<file path="config.mk">
export PLATFORM = ihp-sg13g2
export DESIGN_NAME = sr_latch_driver_flat
export DESIGN_NICKNAME = d
export VERILOG_FILES = /design/src/rtl/sr_latch_driver_if.sv /design/src/rtl/sr_latch_driver.sv /design/src/flat_wrapper.sv
export SDC_FILE = /design/constraint.sdc
export NUM_CORES = 1
export LEC_CHECK = 0
export BUFFER_PORTS_ARGS = -buffer_cell sg13g2_buf_4
export CAP_MARGIN = 30
export CORE_MARGIN = 35
export CORE_UTILIZATION = 61
export CTS_BUF_LIST = sg13g2_buf_4 sg13g2_buf_8
export CTS_CLUSTER_SIZE = 8
export DETAILED_ROUTE_END_ITERATION = 12
export PLACE_DENSITY_LB_ADDON = 0.3
export SLEW_MARGIN = 10
export SYNTH_ARGS = -nofsm -noshare
export SYNTH_HDL_FRONTEND = slang
export SYNTH_SLANG_ARGS = --single-unit
</file>
<file path="constraint.sdc">
create_clock -name clk -period 1.6 [get_ports clk]
set_clock_uncertainty 0.15 [all_clocks]
set_input_delay 0.32 -clock clk [delete_from_list [all_inputs] [get_ports clk]]
set_output_delay 0.32 -clock clk [all_outputs]
set_load 0.05 [all_outputs]
</file>
<file path="src/rtl/sr_latch_driver_if.sv">
// Request/drive bundle between the command source and the SR latch front-end.
interface sr_latch_driver_if;
  logic set_req;
  logic rst_req;
  logic S;
  logic R;
  logic En;
  logic busy;
  logic state_q;
  logic conflict;
  logic overrun;

  modport slave (
    input  set_req, rst_req,
    output S, R, En, busy, state_q, conflict, overrun
  );

  modport master (
    output set_req, rst_req,
    input  S, R, En, busy, state_q, conflict, overrun
  );
endinterface

</file>
<file path="src/rtl/sr_latch_driver.sv">
// Debounces raw set/reset requests and issues timed, mutually exclusive S/R pulses with En.
// Raw edge to pulse start is DB_CYCLES+3 cycles; no backpressure, repeat commands while pending raise overrun.
module sr_latch_driver #(
  parameter int DB_CYCLES    = 4,
  parameter int PULSE_CYCLES = 2,
  parameter int GAP_CYCLES   = 1
) (
  input logic             clk,
  input logic             rst,
  sr_latch_driver_if.slave bus
);

  // Zero is not a legal debounce or pulse length; it degrades to one cycle.
  localparam logic [7:0] DB_N    = (DB_CYCLES == 0)    ? 8'd1 : 8'(DB_CYCLES);
  localparam logic [7:0] PULSE_N = (PULSE_CYCLES == 0) ? 8'd1 : 8'(PULSE_CYCLES);
  localparam logic [7:0] GAP_N   = 8'(GAP_CYCLES);

  typedef enum logic [1:0] {IDLE, DRIVE, GAP} state_t;

  // Bit 0 is the set channel, bit 1 the reset channel.
  logic [1:0] sync1;
  logic [1:0] sync2;
  logic [1:0] db;
  logic [1:0] db_d;
  logic [7:0] db_cnt [2];
  logic [1:0] rise;

  always_ff @(posedge clk) begin
    if (rst) begin
      sync1  <= '0;
      sync2  <= '0;
      db     <= '0;
      db_d   <= '0;
      db_cnt <= '{default: '0};
    end else begin
      sync1 <= {bus.rst_req, bus.set_req};
      sync2 <= sync1;
      db_d  <= db;
      for (int i = 0; i < 2; i++) begin
        if (sync2[i] != db[i]) begin
          if (db_cnt[i] == DB_N - 8'd1) begin
            db[i]     <= sync2[i];
            db_cnt[i] <= '0;
          end else begin
            db_cnt[i] <= db_cnt[i] + 8'd1;
          end
        end else begin
          db_cnt[i] <= '0;
        end
      end
    end
  end

  assign rise = db & ~db_d;

  state_t     state, state_n;
  logic [7:0] cnt, cnt_n;
  logic [1:0] pend, pend_n, consume;
  logic       s_q, r_q, en_q, busy_q, q_q, conflict_q, ovr_q;
  logic       s_n, r_n, en_n, busy_n, q_n, conflict_n, ovr_n;

  always_ff @(posedge clk) begin
    if (rst) begin
      state      <= IDLE;
      cnt        <= '0;
      pend       <= '0;
      s_q        <= 1'b0;
      r_q        <= 1'b0;
      en_q       <= 1'b0;
      busy_q     <= 1'b0;
      q_q        <= 1'b0;
      conflict_q <= 1'b0;
      ovr_q      <= 1'b0;
    end else begin
      state      <= state_n;
      cnt        <= cnt_n;
      pend       <= pend_n;
      s_q        <= s_n;
      r_q        <= r_n;
      en_q       <= en_n;
      busy_q     <= busy_n;
      q_q        <= q_n;
      conflict_q <= conflict_n;
      ovr_q      <= ovr_n;
    end
  end

  always_comb begin
    state_n    = state;
    cnt_n      = cnt;
    s_n        = s_q;
    r_n        = r_q;
    en_n       = en_q;
    q_n        = q_q;
    conflict_n = 1'b0;
    ovr_n      = ovr_q;
    consume    = 2'b00;
    case (state)
      IDLE: begin
        s_n  = 1'b0;
        r_n  = 1'b0;
        en_n = 1'b0;
        // Reset has priority; a simultaneous set is discarded and flagged.
        if (pend[1]) begin
          state_n = DRIVE;
          cnt_n   = PULSE_N - 8'd1;
          r_n     = 1'b1;
          en_n    = 1'b1;
          q_n     = 1'b0;
          consume = pend;
          if (pend[0]) begin
            conflict_n = 1'b1;
            ovr_n      = 1'b1;
          end
        end else if (pend[0]) begin
          state_n = DRIVE;
          cnt_n   = PULSE_N - 8'd1;
          s_n     = 1'b1;
          en_n    = 1'b1;
          q_n     = 1'b1;
          consume = 2'b01;
        end
      end
      DRIVE: begin
        if (cnt == 8'd0) begin
          s_n  = 1'b0;
          r_n  = 1'b0;
          en_n = 1'b0;
          if (GAP_N == 8'd0) begin
            state_n = IDLE;
          end else begin
            state_n = GAP;
            cnt_n   = GAP_N - 8'd1;
          end
        end else begin
          cnt_n = cnt - 8'd1;
        end
      end
      GAP: begin
        if (cnt == 8'd0) state_n = IDLE;
        else             cnt_n   = cnt - 8'd1;
      end
      default: begin
        state_n = IDLE;
        s_n     = 1'b0;
        r_n     = 1'b0;
        en_n    = 1'b0;
      end
    endcase
    busy_n = (state_n != IDLE);
    // A flag being consumed this cycle can accept a fresh event without loss.
    pend_n = (pend & ~consume) | rise;
    if (|(rise & pend & ~consume)) ovr_n = 1'b1;
  end

  assign bus.S        = s_q;
  assign bus.R        = r_q;
  assign bus.En       = en_q;
  assign bus.busy     = busy_q;
  assign bus.state_q  = q_q;
  assign bus.conflict = conflict_q;
  assign bus.overrun  = ovr_q;

endmodule

</file>
<file path="src/flat_wrapper.sv">
// flat-port wrapper written by rule: the top's interface ports become plain ports
module sr_latch_driver_flat 
#(
  parameter int DB_CYCLES    = 4,
  parameter int PULSE_CYCLES = 2,
  parameter int GAP_CYCLES   = 1
)
  (clk, rst, bus_set_req, bus_rst_req, bus_S, bus_R, bus_En, bus_busy, bus_state_q, bus_conflict, bus_overrun);
  sr_latch_driver_if bus_i ();
  input logic clk;
  input logic rst;
  input wire logic [$bits(bus_i.set_req)-1:0] bus_set_req;
  input wire logic [$bits(bus_i.rst_req)-1:0] bus_rst_req;
  output wire logic [$bits(bus_i.S)-1:0] bus_S;
  output wire logic [$bits(bus_i.R)-1:0] bus_R;
  output wire logic [$bits(bus_i.En)-1:0] bus_En;
  output wire logic [$bits(bus_i.busy)-1:0] bus_busy;
  output wire logic [$bits(bus_i.state_q)-1:0] bus_state_q;
  output wire logic [$bits(bus_i.conflict)-1:0] bus_conflict;
  output wire logic [$bits(bus_i.overrun)-1:0] bus_overrun;
  assign bus_i.set_req = bus_set_req;
  assign bus_i.rst_req = bus_rst_req;
  assign bus_S = bus_i.S;
  assign bus_R = bus_i.R;
  assign bus_En = bus_i.En;
  assign bus_busy = bus_i.busy;
  assign bus_state_q = bus_i.state_q;
  assign bus_conflict = bus_i.conflict;
  assign bus_overrun = bus_i.overrun;
  sr_latch_driver #(.DB_CYCLES(DB_CYCLES), .PULSE_CYCLES(PULSE_CYCLES), .GAP_CYCLES(GAP_CYCLES)) u_core (.clk(clk), .rst(rst), .bus(bus_i));
endmodule
</file>
==> flow_summary.json, run 1 <==
{
  "hold_viol": 0,
  "cp-endpoint": "u_core.cnt[5]$_SDFFE_PP0P_",
  "cts_setup_buffers": 0,
  "crit_type": "flip-flop to flip-flop",
  "worstSetupStartpointType": "flip-flop",
  "drt-metal2-wl_mm": 2.70,
  "drtIter0Drc": 96,
  "syn_area_um2": 3660,
  "end_kind": "flip-flop",
  "syn_area_per_cell_um2": 18.5,
  "ctsHoldBuffers": 0,
  "hpwl_mm": 3.57,
  "taps": 0,
  "n_fill_cell": 244,
  "r2r_cells": 4,
  "critPathRequiredTime_ns": 1.54,
  "setup_violations": 0,
  "fin_setup_tns_ns": 0,
  "wl_metal3_mm": 2.03,
  "crit_chain": "or3_2, or4_1, a21o_1, a221oi_1",
  "ir_drop_uv": 1960,
  "dr.pass1.iters": 4,
  "fin_crit_sh": 0.796,
  "gr-total-overflow": 0,
  "cts.sinks": 43,
  "antenna_found_initial": 0,
  "num_antenna_cells": 0,
  "synth-seq-cells": 43,
  "design_area_um2": 4250,
  "grt_pass1_wl_mm": 7.50,
  "r2r-start": "u_core.cnt[3]$_SDFFE_PP0P_",
  "cts_tree": "built",
  "drc": 0,
  "synth_cells": 198,
  "slowest_delay_ns": 0.27,
  "cpMaxStageDelayCell": "or4_1",
  "via_count": 1398,
  "layout-drive-gt1-share": 0.103,
  "power.density_cell_area_nw_per_um2": 458,
  "grt_max_degree": 9,
  "clockBufferDepth": 2,
  "ff2ff_setup_slack_ns": 0.33,
  "area_growth_pct": 16.1,
  "die_height_um": 147,
  "place_ws_ns": 0.345,
  "worstMarginPinSlew_ns": 0.282,
  "worstPathArrival_ns": 1.21,
  "setup_slack_ns": 0.326,
  "htree_levels": 3,
  "drt-total-wl_mm": 4.78,
  "ys_seq_area_frac": 0.575,
  "place_area_um2": 4090,
  "grt_usage": 0.0299,
  "ant_nets": 0,
  "min_period_ns": 1.27,
  "cp_max_fo": 6,
  "r2r_end": "u_core.cnt[5]$_SDFFE_PP0P_",
  "die_w_um": 147,
  "relSlewSlack": 0.887,
  "wire_per_inst_um": 18.2,
  "drv_fanout": 0,
  "cts-root-buf": "buf_4",
  "grt_pass1_vias": 1322,
  "dieArea_um2": 21700,
  "final_nets": 264,
  "final_util": 0.766,
  "port_buffers": 10,
  "cts_buffers": 9,
  "topRoutingLayerUsed": "Metal4",
  "ys_types": 30,
  "initial_core_util": 0.660,
  "finalMaxSlewViolations": 0,
  "leakagePower_nw": 100,
  "crit_start": "u_core.cnt[3]$_SDFFE_PP0P_",
  "ys.flop_type": "dfrbpq_1",
  "cts.repair.resized": 0,
  "core_area_um2": 5550,
  "rsz0062_at_grt": "false",
  "rows": 19,
  "path_clk_slew_ns": 0.05,
  "status": "finished, final reports clean",
  "place.gp.congestion": 0.461,
  "yosysWarnings": 1,
  "metal4_length_um": 55,
  "max-cap-violations": 0,
  "clock.fmax_mhz": 785,
  "io-pin-count": 11,
  "clock_latency_ns": 0.22,
  "viasPerCell": 5.32,
  "hold_path.class": "input port to flip-flop"
}
## sequential cells by signal (all words and copies together), names as in the netlist
signal,cells
u_core.bus.En,1
u_core.bus.R,1
u_core.bus.S,1
u_core.bus.busy,1
u_core.bus.conflict,1
u_core.bus.overrun,1
u_core.bus.state_q,1
u_core.cnt,8
u_core.db,2
u_core.db_cnt,16
u_core.db_d,2
u_core.pend,2
u_core.state,2
u_core.sync1,2
u_core.sync2,2
## layout by cell type, fill, tap and decap left out, drive strengths merged, types with 2 or more instances in the layout
cell type and n:
nand4 2, a21o 3, dfrbpq 43, and4 2, o21ai 9, nand3 4
nand2b 13, buf 23, a21oi 12, nor3 6, nor2b 12, nand2 11
or4 6, nor4 2, or3 5, inv 11, mux2 4, and2 3
xnor2 5, xor2 12, or2 4, tiehi 43, nor2 27
## power breakdown
part | internal (W) | switching (W) | total, W
clock | 0.000216 | 0.000238 | 0.000454
sequential | 0.00146 | 0.00000221 | 0.00146
combinational | 0.0000124 | 0.0000226 | 0.0000350
total | 0.00168 | 0.000263 | 0.00195
## cell type report
| type | count | area (um^2) | share of cell area |
|---|---|---|---|
| tie | 43 | 312 | 0.0734 |
| multi-input combinational | 143 | 1460 | 0.345 |
| clock inverter | 5 | 27.2 | 0.00640 |
| clock buffer | 9 | 131 | 0.0307 |
| timing repair buffer | 14 | 176 | 0.0414 |
| inverter | 6 | 32.7 | 0.00769 |
| sequential | 43 | 2110 | 0.496 |
## per-stage QoR
step | total power [W] | hold slack, ns | cells
after floorplan | 0.00150 | 0.0964 | 240
after global placement | 0.00151 | 0.0972 | 249
after detailed placement | 0.00151 | 0.100 | 249
after CTS | 0.00196 | 0.0879 | 263
after global routing | 0.00200 | 0.0759 | 263
final | 0.00195 | 0.0927 | 263
## critical path: cells and delay by family (launching register included)
kind | cells | cell delay (ns)
AOI/OAI and AO/OA | 2 | 0.28
and+or+nand+nor | 2 | 0.49
DFF | 1 | 0.22
## cells in the mapped netlist, types with 2 or more instances
library cell / instances / area (um^2)
nor2b_1: 12 / 109
and4_1: 2 / 29.0
and2_1: 3 / 27.2
nand4_1: 2 / 21.8
xnor2_1: 5 / 72.6
nor2_1: 27 / 196
or3_2: 2 / 29.0
buf_1: 3 / 21.8
nand3_1: 4 / 36.3
dfrbpq_1: 43 / 2110
buf_4: 2 / 29.0
or4_1: 5 / 72.6
xor2_1: 12 / 174
a21o_1: 3 / 38.1
or2_1: 2 / 18.1
nand2b_1: 13 / 118
inv_1: 6 / 32.7
a21oi_1: 12 / 109
o21ai_1: 9 / 81.6
mux2_1: 3 / 54.4
or2_2: 2 / 21.8
nand2_1: 11 / 79.8
nor3_1: 6 / 54.4
or3_1: 3 / 38.1
## worst min-delay path by stage
stage                                from                          to  slack (ns)  cells past startpoint
6_report                              rst  u_core.sync2[0]$_SDFF_PP0_        0.09                      2
3_5_place_dp   u_core.sync1[0]$_SDFF_PP0_  u_core.sync2[0]$_SDFF_PP0_        0.10                      1
5_1_grt                       bus_set_req  u_core.sync1[0]$_SDFF_PP0_        0.08                      2
2_1_floorplan  u_core.sync1[0]$_SDFF_PP0_  u_core.sync2[0]$_SDFF_PP0_         0.1                      1
3_3_place_gp   u_core.sync1[1]$_SDFF_PP0_  u_core.sync2[1]$_SDFF_PP0_         0.1                      1
4_1_cts                               rst  u_core.sync1[1]$_SDFF_PP0_        0.09                      2
## cells by family after synthesis
| family | synth area share |
|---|---|
| simple gates | 0.246 |
| flops | 0.575 |
| compound gates | 0.0664 |
| xor+xnor | 0.0674 |
| buf+inv | 0.0228 |
| mux | 0.0203 |
| other cells | 0.00198 |
## routing by layer
layer   GRT usage  vias to the layer above
Metal5          0                        -
Metal4          0                        0
Metal3     0.0473                       14
Metal2     0.0750                      601
Metal1          -                      783
No activity file was read; power rests on OpenSTA's default activity.
==> inputs of run 2 (changes only) <==
==> constraint.sdc (replaced) <==
create_clock -name clk -period 1.2 [get_ports clk]
set_clock_uncertainty 0.15 [all_clocks]
set_input_delay 0.24 -clock clk [delete_from_list [all_inputs] [get_ports clk]]
set_output_delay 0.24 -clock clk [all_outputs]
set_load 0.05 [all_outputs]
==> run 2 against run 1 <==
Effect of this change:
- utilization is 3.5 points higher
- non-clock buffer count increased by 20
- first-iteration DRC count shrank 41%
- sequential share of layout area fell by 2.1 points
- setup slack got worse by 0.32 ns
- via count is 2.3% higher
- register-to-register slack got worse by 0.32 ns
==> flow_summary.json, run 2 (synthesis gave the netlist of run 1 again) <==
{
  "status": "finished, final reports clean",
  "cp_max_fo": 5,
  "cpMaxStageDelayCell": "or4_1",
  "grt_pass1_wl_mm": 7.82,
  "mostFrequentLayoutCells": "43 x dfrbpq_1, 43 x tiehi, 27 x nor2_1, 19 x buf_4, 17 x buf_1",
  "worstMarginPinSlew_ns": 0.196,
  "min_period_ns": 1.20,
  "final_nets": 284,
  "drt-metal2-wl_mm": 2.85,
  "cp_top_family": "simple AND/OR/NAND/NOR gates",
  "metal4_length_um": 68,
  "grt_pass1_vias": 1348,
  "hold_viol": 0,
  "viasPerCell": 5.05,
  "dp_cells": 259,
  "gr-total-overflow": 0,
  "power.density_cell_area_nw_per_um2": 585,
  "dieArea_um2": 21700,
  "clock_latency_ns": 0.23,
  "path_clk_slew_ns": 0.04,
  "taps": 0,
  "relSlewSlack": 0.922,
  "drv_fanout": 0,
  "combinationalPowerShare": 0.021,
  "regMostFlops": "u_core.db_cnt",
  "io-pin-count": 11,
  "instances_no_fill": 283,
  "slowest_delay_ns": 0.27,
  "worstPathArrival_ns": 1.14,
  "port_buffers": 10,
  "wire_per_inst_um": 17.9,
  "cts.sinks": 43,
  "via_count": 1430,
  "layout-drive-gt1-share": 0.113,
  "largest_reg_flops": 16,
  "grt_usage": 0.0319,
  "drt-total-wl_mm": 5.08,
  "rows": 19,
  "htree_levels": 3,
  "grt_max_degree": 9,
  "rsz0062_at_grt": "true",
  "worstSetupStartpointType": "flip-flop",
  "p_int_w": 0.00225,
  "hold_path.class": "flip-flop to flip-flop",
  "clockBufferDepth": 2,
  "cts-root-buf": "buf_4",
  "end_kind": "flip-flop",
  "dr.pass1.iters": 4,
  "max-cap-violations": 0,
  "reg_top3": "u_core.db_cnt: 16 flops, u_core.cnt: 8 flops",
  "core_area_um2": 5550,
  "fin_crit_sh": 0.998,
  "cts_buffers": 9,
  "wl_metal3_mm": 2.16,
  "die_w_um": 147,
  "area_growth_pct": 21.3,
  "finalMaxSlewViolations": 0,
  "clock_power_share": 0.230,
  "setup_slack_ns": 0.00269,
  "critical_path_buf_inv_count": 0,
  "ant_nets": 0,
  "power.switching_w": 0.000345,
  "initial_core_util": 0.660,
  "die_height_um": 147,
  "ir_drop_uv": 6410,
  "place.gp.congestion": 0.461,
  "p_sw_frac": 0.133,
  "setup_violations": 0,
  "crit_chain": "or3_2, or4_1, a21o_1, a221oi_1",
  "critPathRequiredTime_ns": 1.14,
  "drc": 0,
  "place_ws_ns": 0.0116,
  "clock.fmax_mhz": 835,
  "n_fill_cell": 222,
  "crit_type": "flip-flop to flip-flop",
  "drtIter0Drc": 57,
  "p_seq_frac": 0.749,
  "hpwl_mm": 3.77,
  "leakagePower_nw": 94.0,
  "cts_tree": "built",
  "num_antenna_cells": 0,
  "antenna_found_initial": 0
}
run 2: power groups by stage:
stage | registers, W | logic [W] | clock network, W
6_report | 0.00194 | 0.0000544 | 0.000598
5_1_grt | 0.00194 | 0.0000611 | 0.000672
4_1_cts | 0.00194 | 0.0000458 | 0.000619
3_5_place_dp | 0.00197 | 0.0000457 | 0
3_3_place_gp | 0.00197 | 0.0000449 | 0
2_1_floorplan | 0.00197 | 0.0000328 | 0
run 2: cell type report:
class / instances / area [um^2] / share of cell area
Clock buffer: 9 / 131 / 0.0294
Clock inverter: 5 / 27.2 / 0.00613
Inverter: 6 / 32.7 / 0.00735
Multi-Input combinational cell: 143 / 1480 / 0.333
Sequential cell: 43 / 2110 / 0.474
Tie cell: 43 / 312 / 0.0703
Timing Repair Buffer: 34 / 354 / 0.0797
run 2: metrics by stage:
stage / TNS, ns / hold slack [ns] / util / instance area (um^2) / power (W)
after floorplan: 0 / 0.0964 / - / 3970 / 0.00200
after global placement: 0 / 0.0978 / 0.751 / 4170 / 0.00201
after detailed placement: 0 / 0.101 / 0.751 / 4170 / 0.00201
after CTS: 0 / 0.00111 / 0.779 / 4330 / 0.00261
after global routing: -0.107 / 0.112 / 0.800 / 4440 / 0.00267
final: 0 / 0.115 / 0.800 / 4440 / 0.00260
run 2: worst paths after layout:
check / from / endpoint / slack [ns] / depth (start not counted)
setup / recovery: u_core.cnt[4]$_SDFFE_PP0P_ / u_core.cnt[5]$_SDFFE_PP0P_ / 0.003 / 4
hold / removal: u_core.sync1[1]$_SDFF_PP0_ / u_core.sync2[1]$_SDFF_PP0_ / 0.12 / 1
setup reg to reg: u_core.cnt[4]$_SDFFE_PP0P_ / u_core.cnt[5]$_SDFFE_PP0P_ / 0.003 / 4
hold reg to reg: u_core.sync1[1]$_SDFF_PP0_ / u_core.sync2[1]$_SDFF_PP0_ / 0.12 / 1
run 2: what timing repair did:
action                                  4_1_cts  5_1_grt
setup buffers                                 0        7
hold buffers                                  0        3
endpoints found under the setup margin        1        5
gates resized for setup                       0        3
hold endpoints to repair                      0        4
pin swaps                                     1        5
run 2: worst reg2reg max path: cells and delay by family (launching register included):
| family | cells | stage delay, ns |
|---|---|---|
| flip-flops | 1 | 0.18 |
| AND/OR/NAND/NOR | 2 | 0.47 |
| AO/OA/AOI/OAI | 2 | 0.26 |
run 2: routing by layer:
metal	track usage	share of wire
Metal2	0.0760	0.56
Metal3	0.0536	0.42
Metal4	0	0.013
Metal5	0	0
==> inputs of run 3 (changes only) <==
--- a/config.mk
+++ b/config.mk
@@ -13,6 +13,8 @@
 export CTS_CLUSTER_SIZE = 8
 export DETAILED_ROUTE_END_ITERATION = 12
 export PLACE_DENSITY_LB_ADDON = 0.3
+export SETUP_SLACK_MARGIN = 0.02
+export SKIP_LAST_GASP = 1
 export SLEW_MARGIN = 10
 export SYNTH_ARGS = -nofsm -noshare
 export SYNTH_HDL_FRONTEND = slang
==> run 3 against run 2 <==
Effect of this change:
- the run now ends with negative setup slack unresolved
- register-to-register slack worse by 0.05 ns
- clock power is 1% higher
- via count is 0.91% higher
- critical path depth is 1 higher
- utilization is 0.098 points higher
- setup slack worse by 0.055 ns
- global-route usage is 0.10 points higher
- cell count is 0.35% lower
==> flow_summary.json, run 3 (synthesis gave the netlist of run 1 again) <==
{
  "leakagePower_nw": 95.3,
  "relSlewSlack": 0.907,
  "area_growth_pct": 21.5,
  "wire_per_inst_um": 18.1,
  "grt_pass1_vias": 1421,
  "end_kind": "flip-flop",
  "place_ws_ns": -0.0361,
  "max-cap-violations": 0,
  "cts.sinks": 43,
  "die_w_um": 147,
  "critPathRequiredTime_ns": 1.13,
  "min_period_ns": 1.25,
  "antenna_found_initial": 0,
  "regMostFlops": "u_core.db_cnt",
  "rsz0062_at_grt": "true",
  "rows": 19,
  "reg_top3": "u_core.db_cnt: 16 flops, u_core.cnt: 8 flops",
  "drv_fanout": 0,
  "drc": 0,
  "initial_core_util": 0.660,
  "hold_path.class": "input port to flip-flop",
  "cts_buffers": 9,
  "port_buffers": 10,
  "layout-drive-gt1-share": 0.131,
  "io-pin-count": 11,
  "instances_no_fill": 282,
  "setup_slack_ns": -0.0520,
  "dp_cells": 262,
  "ant_nets": 0,
  "htree_levels": 3,
  "dieArea_um2": 21700,
  "grt_usage": 0.0329,
  "gr-total-overflow": 0,
  "violations": "negative setup slack",
  "via_count": 1443,
  "clockBufferDepth": 2,
  "cts-root-buf": "buf_4",
  "cts_tree": "built",
  "finalMaxSlewViolations": 0,
  "cpMaxStageDelayCell": "nor4_2",
  "worstSetupStartpointType": "flip-flop",
  "path_clk_slew_ns": 0.04,
  "worstMarginPinSlew_ns": 0.232,
  "final_nets": 283,
  "dr.pass1.iters": 4,
  "fin_crit_sh": 1.04,
  "final_common_cell": "tiehi",
  "crit_chain": "or3_2, buf_2, nor4_2, a21oi_1, a221oi_1",
  "worstPathArrival_ns": 1.19,
  "viasPerCell": 5.12,
  "grt_pass1_wl_mm": 8.10,
  "slowest_delay_ns": 0.21,
  "cp_max_fo": 4,
  "taps": 0,
  "hpwl_mm": 3.67,
  "largest_reg_flops": 16,
  "power.density_cell_area_nw_per_um2": 585,
  "clock_latency_ns": 0.23,
  "setup_violations": 2,
  "status": "finished, violations left",
  "grt_max_degree": 9,
  "final_util": 0.801,
  "critical_path_buf_inv_count": 1,
  "die_height_um": 147,
  "mostFrequentLayoutCells": "43 x tiehi, 42 x dfrbpq_1, 26 x nor2_1, 19 x buf_4, 17 x buf_1",
  "core_area_um2": 5550,
  "num_antenna_cells": 0,
  "place.gp.congestion": 0.461,
  "clock.fmax_mhz": 799,
  "ir_drop_uv": 5450,
  "hold_viol": 0,
  "drtIter0Drc": 120,
  "cp_top_family": "simple AND/OR/NAND/NOR gates",
  "crit_type": "flip-flop to flip-flop",
  "drt-total-wl_mm": 5.12
}
-- run 3: changes by cell type in the layout (fill, tap and decap cells not counted), sizes merged --
cell         previous run  this run
dlygate4sd3             3         2
-- run 3: timing repair --
| item | CTS | global route |
|---|---|---|
| endpoints found under the setup margin | 2 | 11 |
| pin swaps | 4 | 0 |
| cloned | 0 | 0 |
| hold buffers | 0 | 2 |
| gates resized for setup | 1 | 7 |
| setup buffers | 3 | 1 |
| hold endpoints to repair | 0 | 2 |
-- run 3: worst reg2reg max path: stages (launching register included) --
cell,delay [ns]
dfrbpq_1,0.18
or3_2,0.20
buf_2,0.09
nor4_2,0.21
a21oi_1,0.14
a221oi_1,0.14
-- run 3: stage by stage --
step                TNS, ns  cell area (um^2)  hold slack [ns]  total power [W]
detailed placement  -0.0361              4190            0.103          0.00201
finish              -0.0532              4450           0.0194          0.00260
global route         -0.175              4450           0.0117          0.00268
CTS                       0              4370         0.000604          0.00262
global placement          0              4190           0.0977          0.00201
floorplan                 0              3970           0.0964          0.00200
-- run 3: layout make-up --
cell class / count / area (um^2)
fill: 213 / 1100
clock buffer: 9 / 131
tie: 43 / 312
inverter: 6 / 32.7
clock inverter: 5 / 27.2
timing repair buffer: 33 / 337
sequential: 43 / 2110
multi-input combinational: 143 / 1500
-- run 3: final timing paths --
check	start	end	slack [ns]	depth (start not counted)
max	u_core.cnt[5]$_SDFFE_PP0P_	u_core.cnt[5]$_SDFFE_PP0P_	-0.05	5
min	rst	u_core.db[1]$_SDFFE_PP0P_	0.02	2
max reg2reg	u_core.cnt[5]$_SDFFE_PP0P_	u_core.cnt[5]$_SDFFE_PP0P_	-0.05	5
min reg2reg	u_core.sync1[1]$_SDFF_PP0_	u_core.sync2[1]$_SDFF_PP0_	0.11	1
-- run 3: layer usage --
layer | routed length (um) | part of all wire | vias to the layer above | global-route usage
Metal5 | 0 | 0 | - | 0
Metal4 | 105 | 0.021 | 0 | 0
Metal3 | 2060 | 0.40 | 25 | 0.0496
Metal2 | 2960 | 0.58 | 599 | 0.0857
Metal1 | - | - | 819 | -
-- run 3: power breakdown --
part	switching [W]	internal [W]
Combinational	0.0000324	0.0000207
Clock	0.000318	0.000288
Sequential	0.00000269	0.00194
Total	0.000353	0.00225
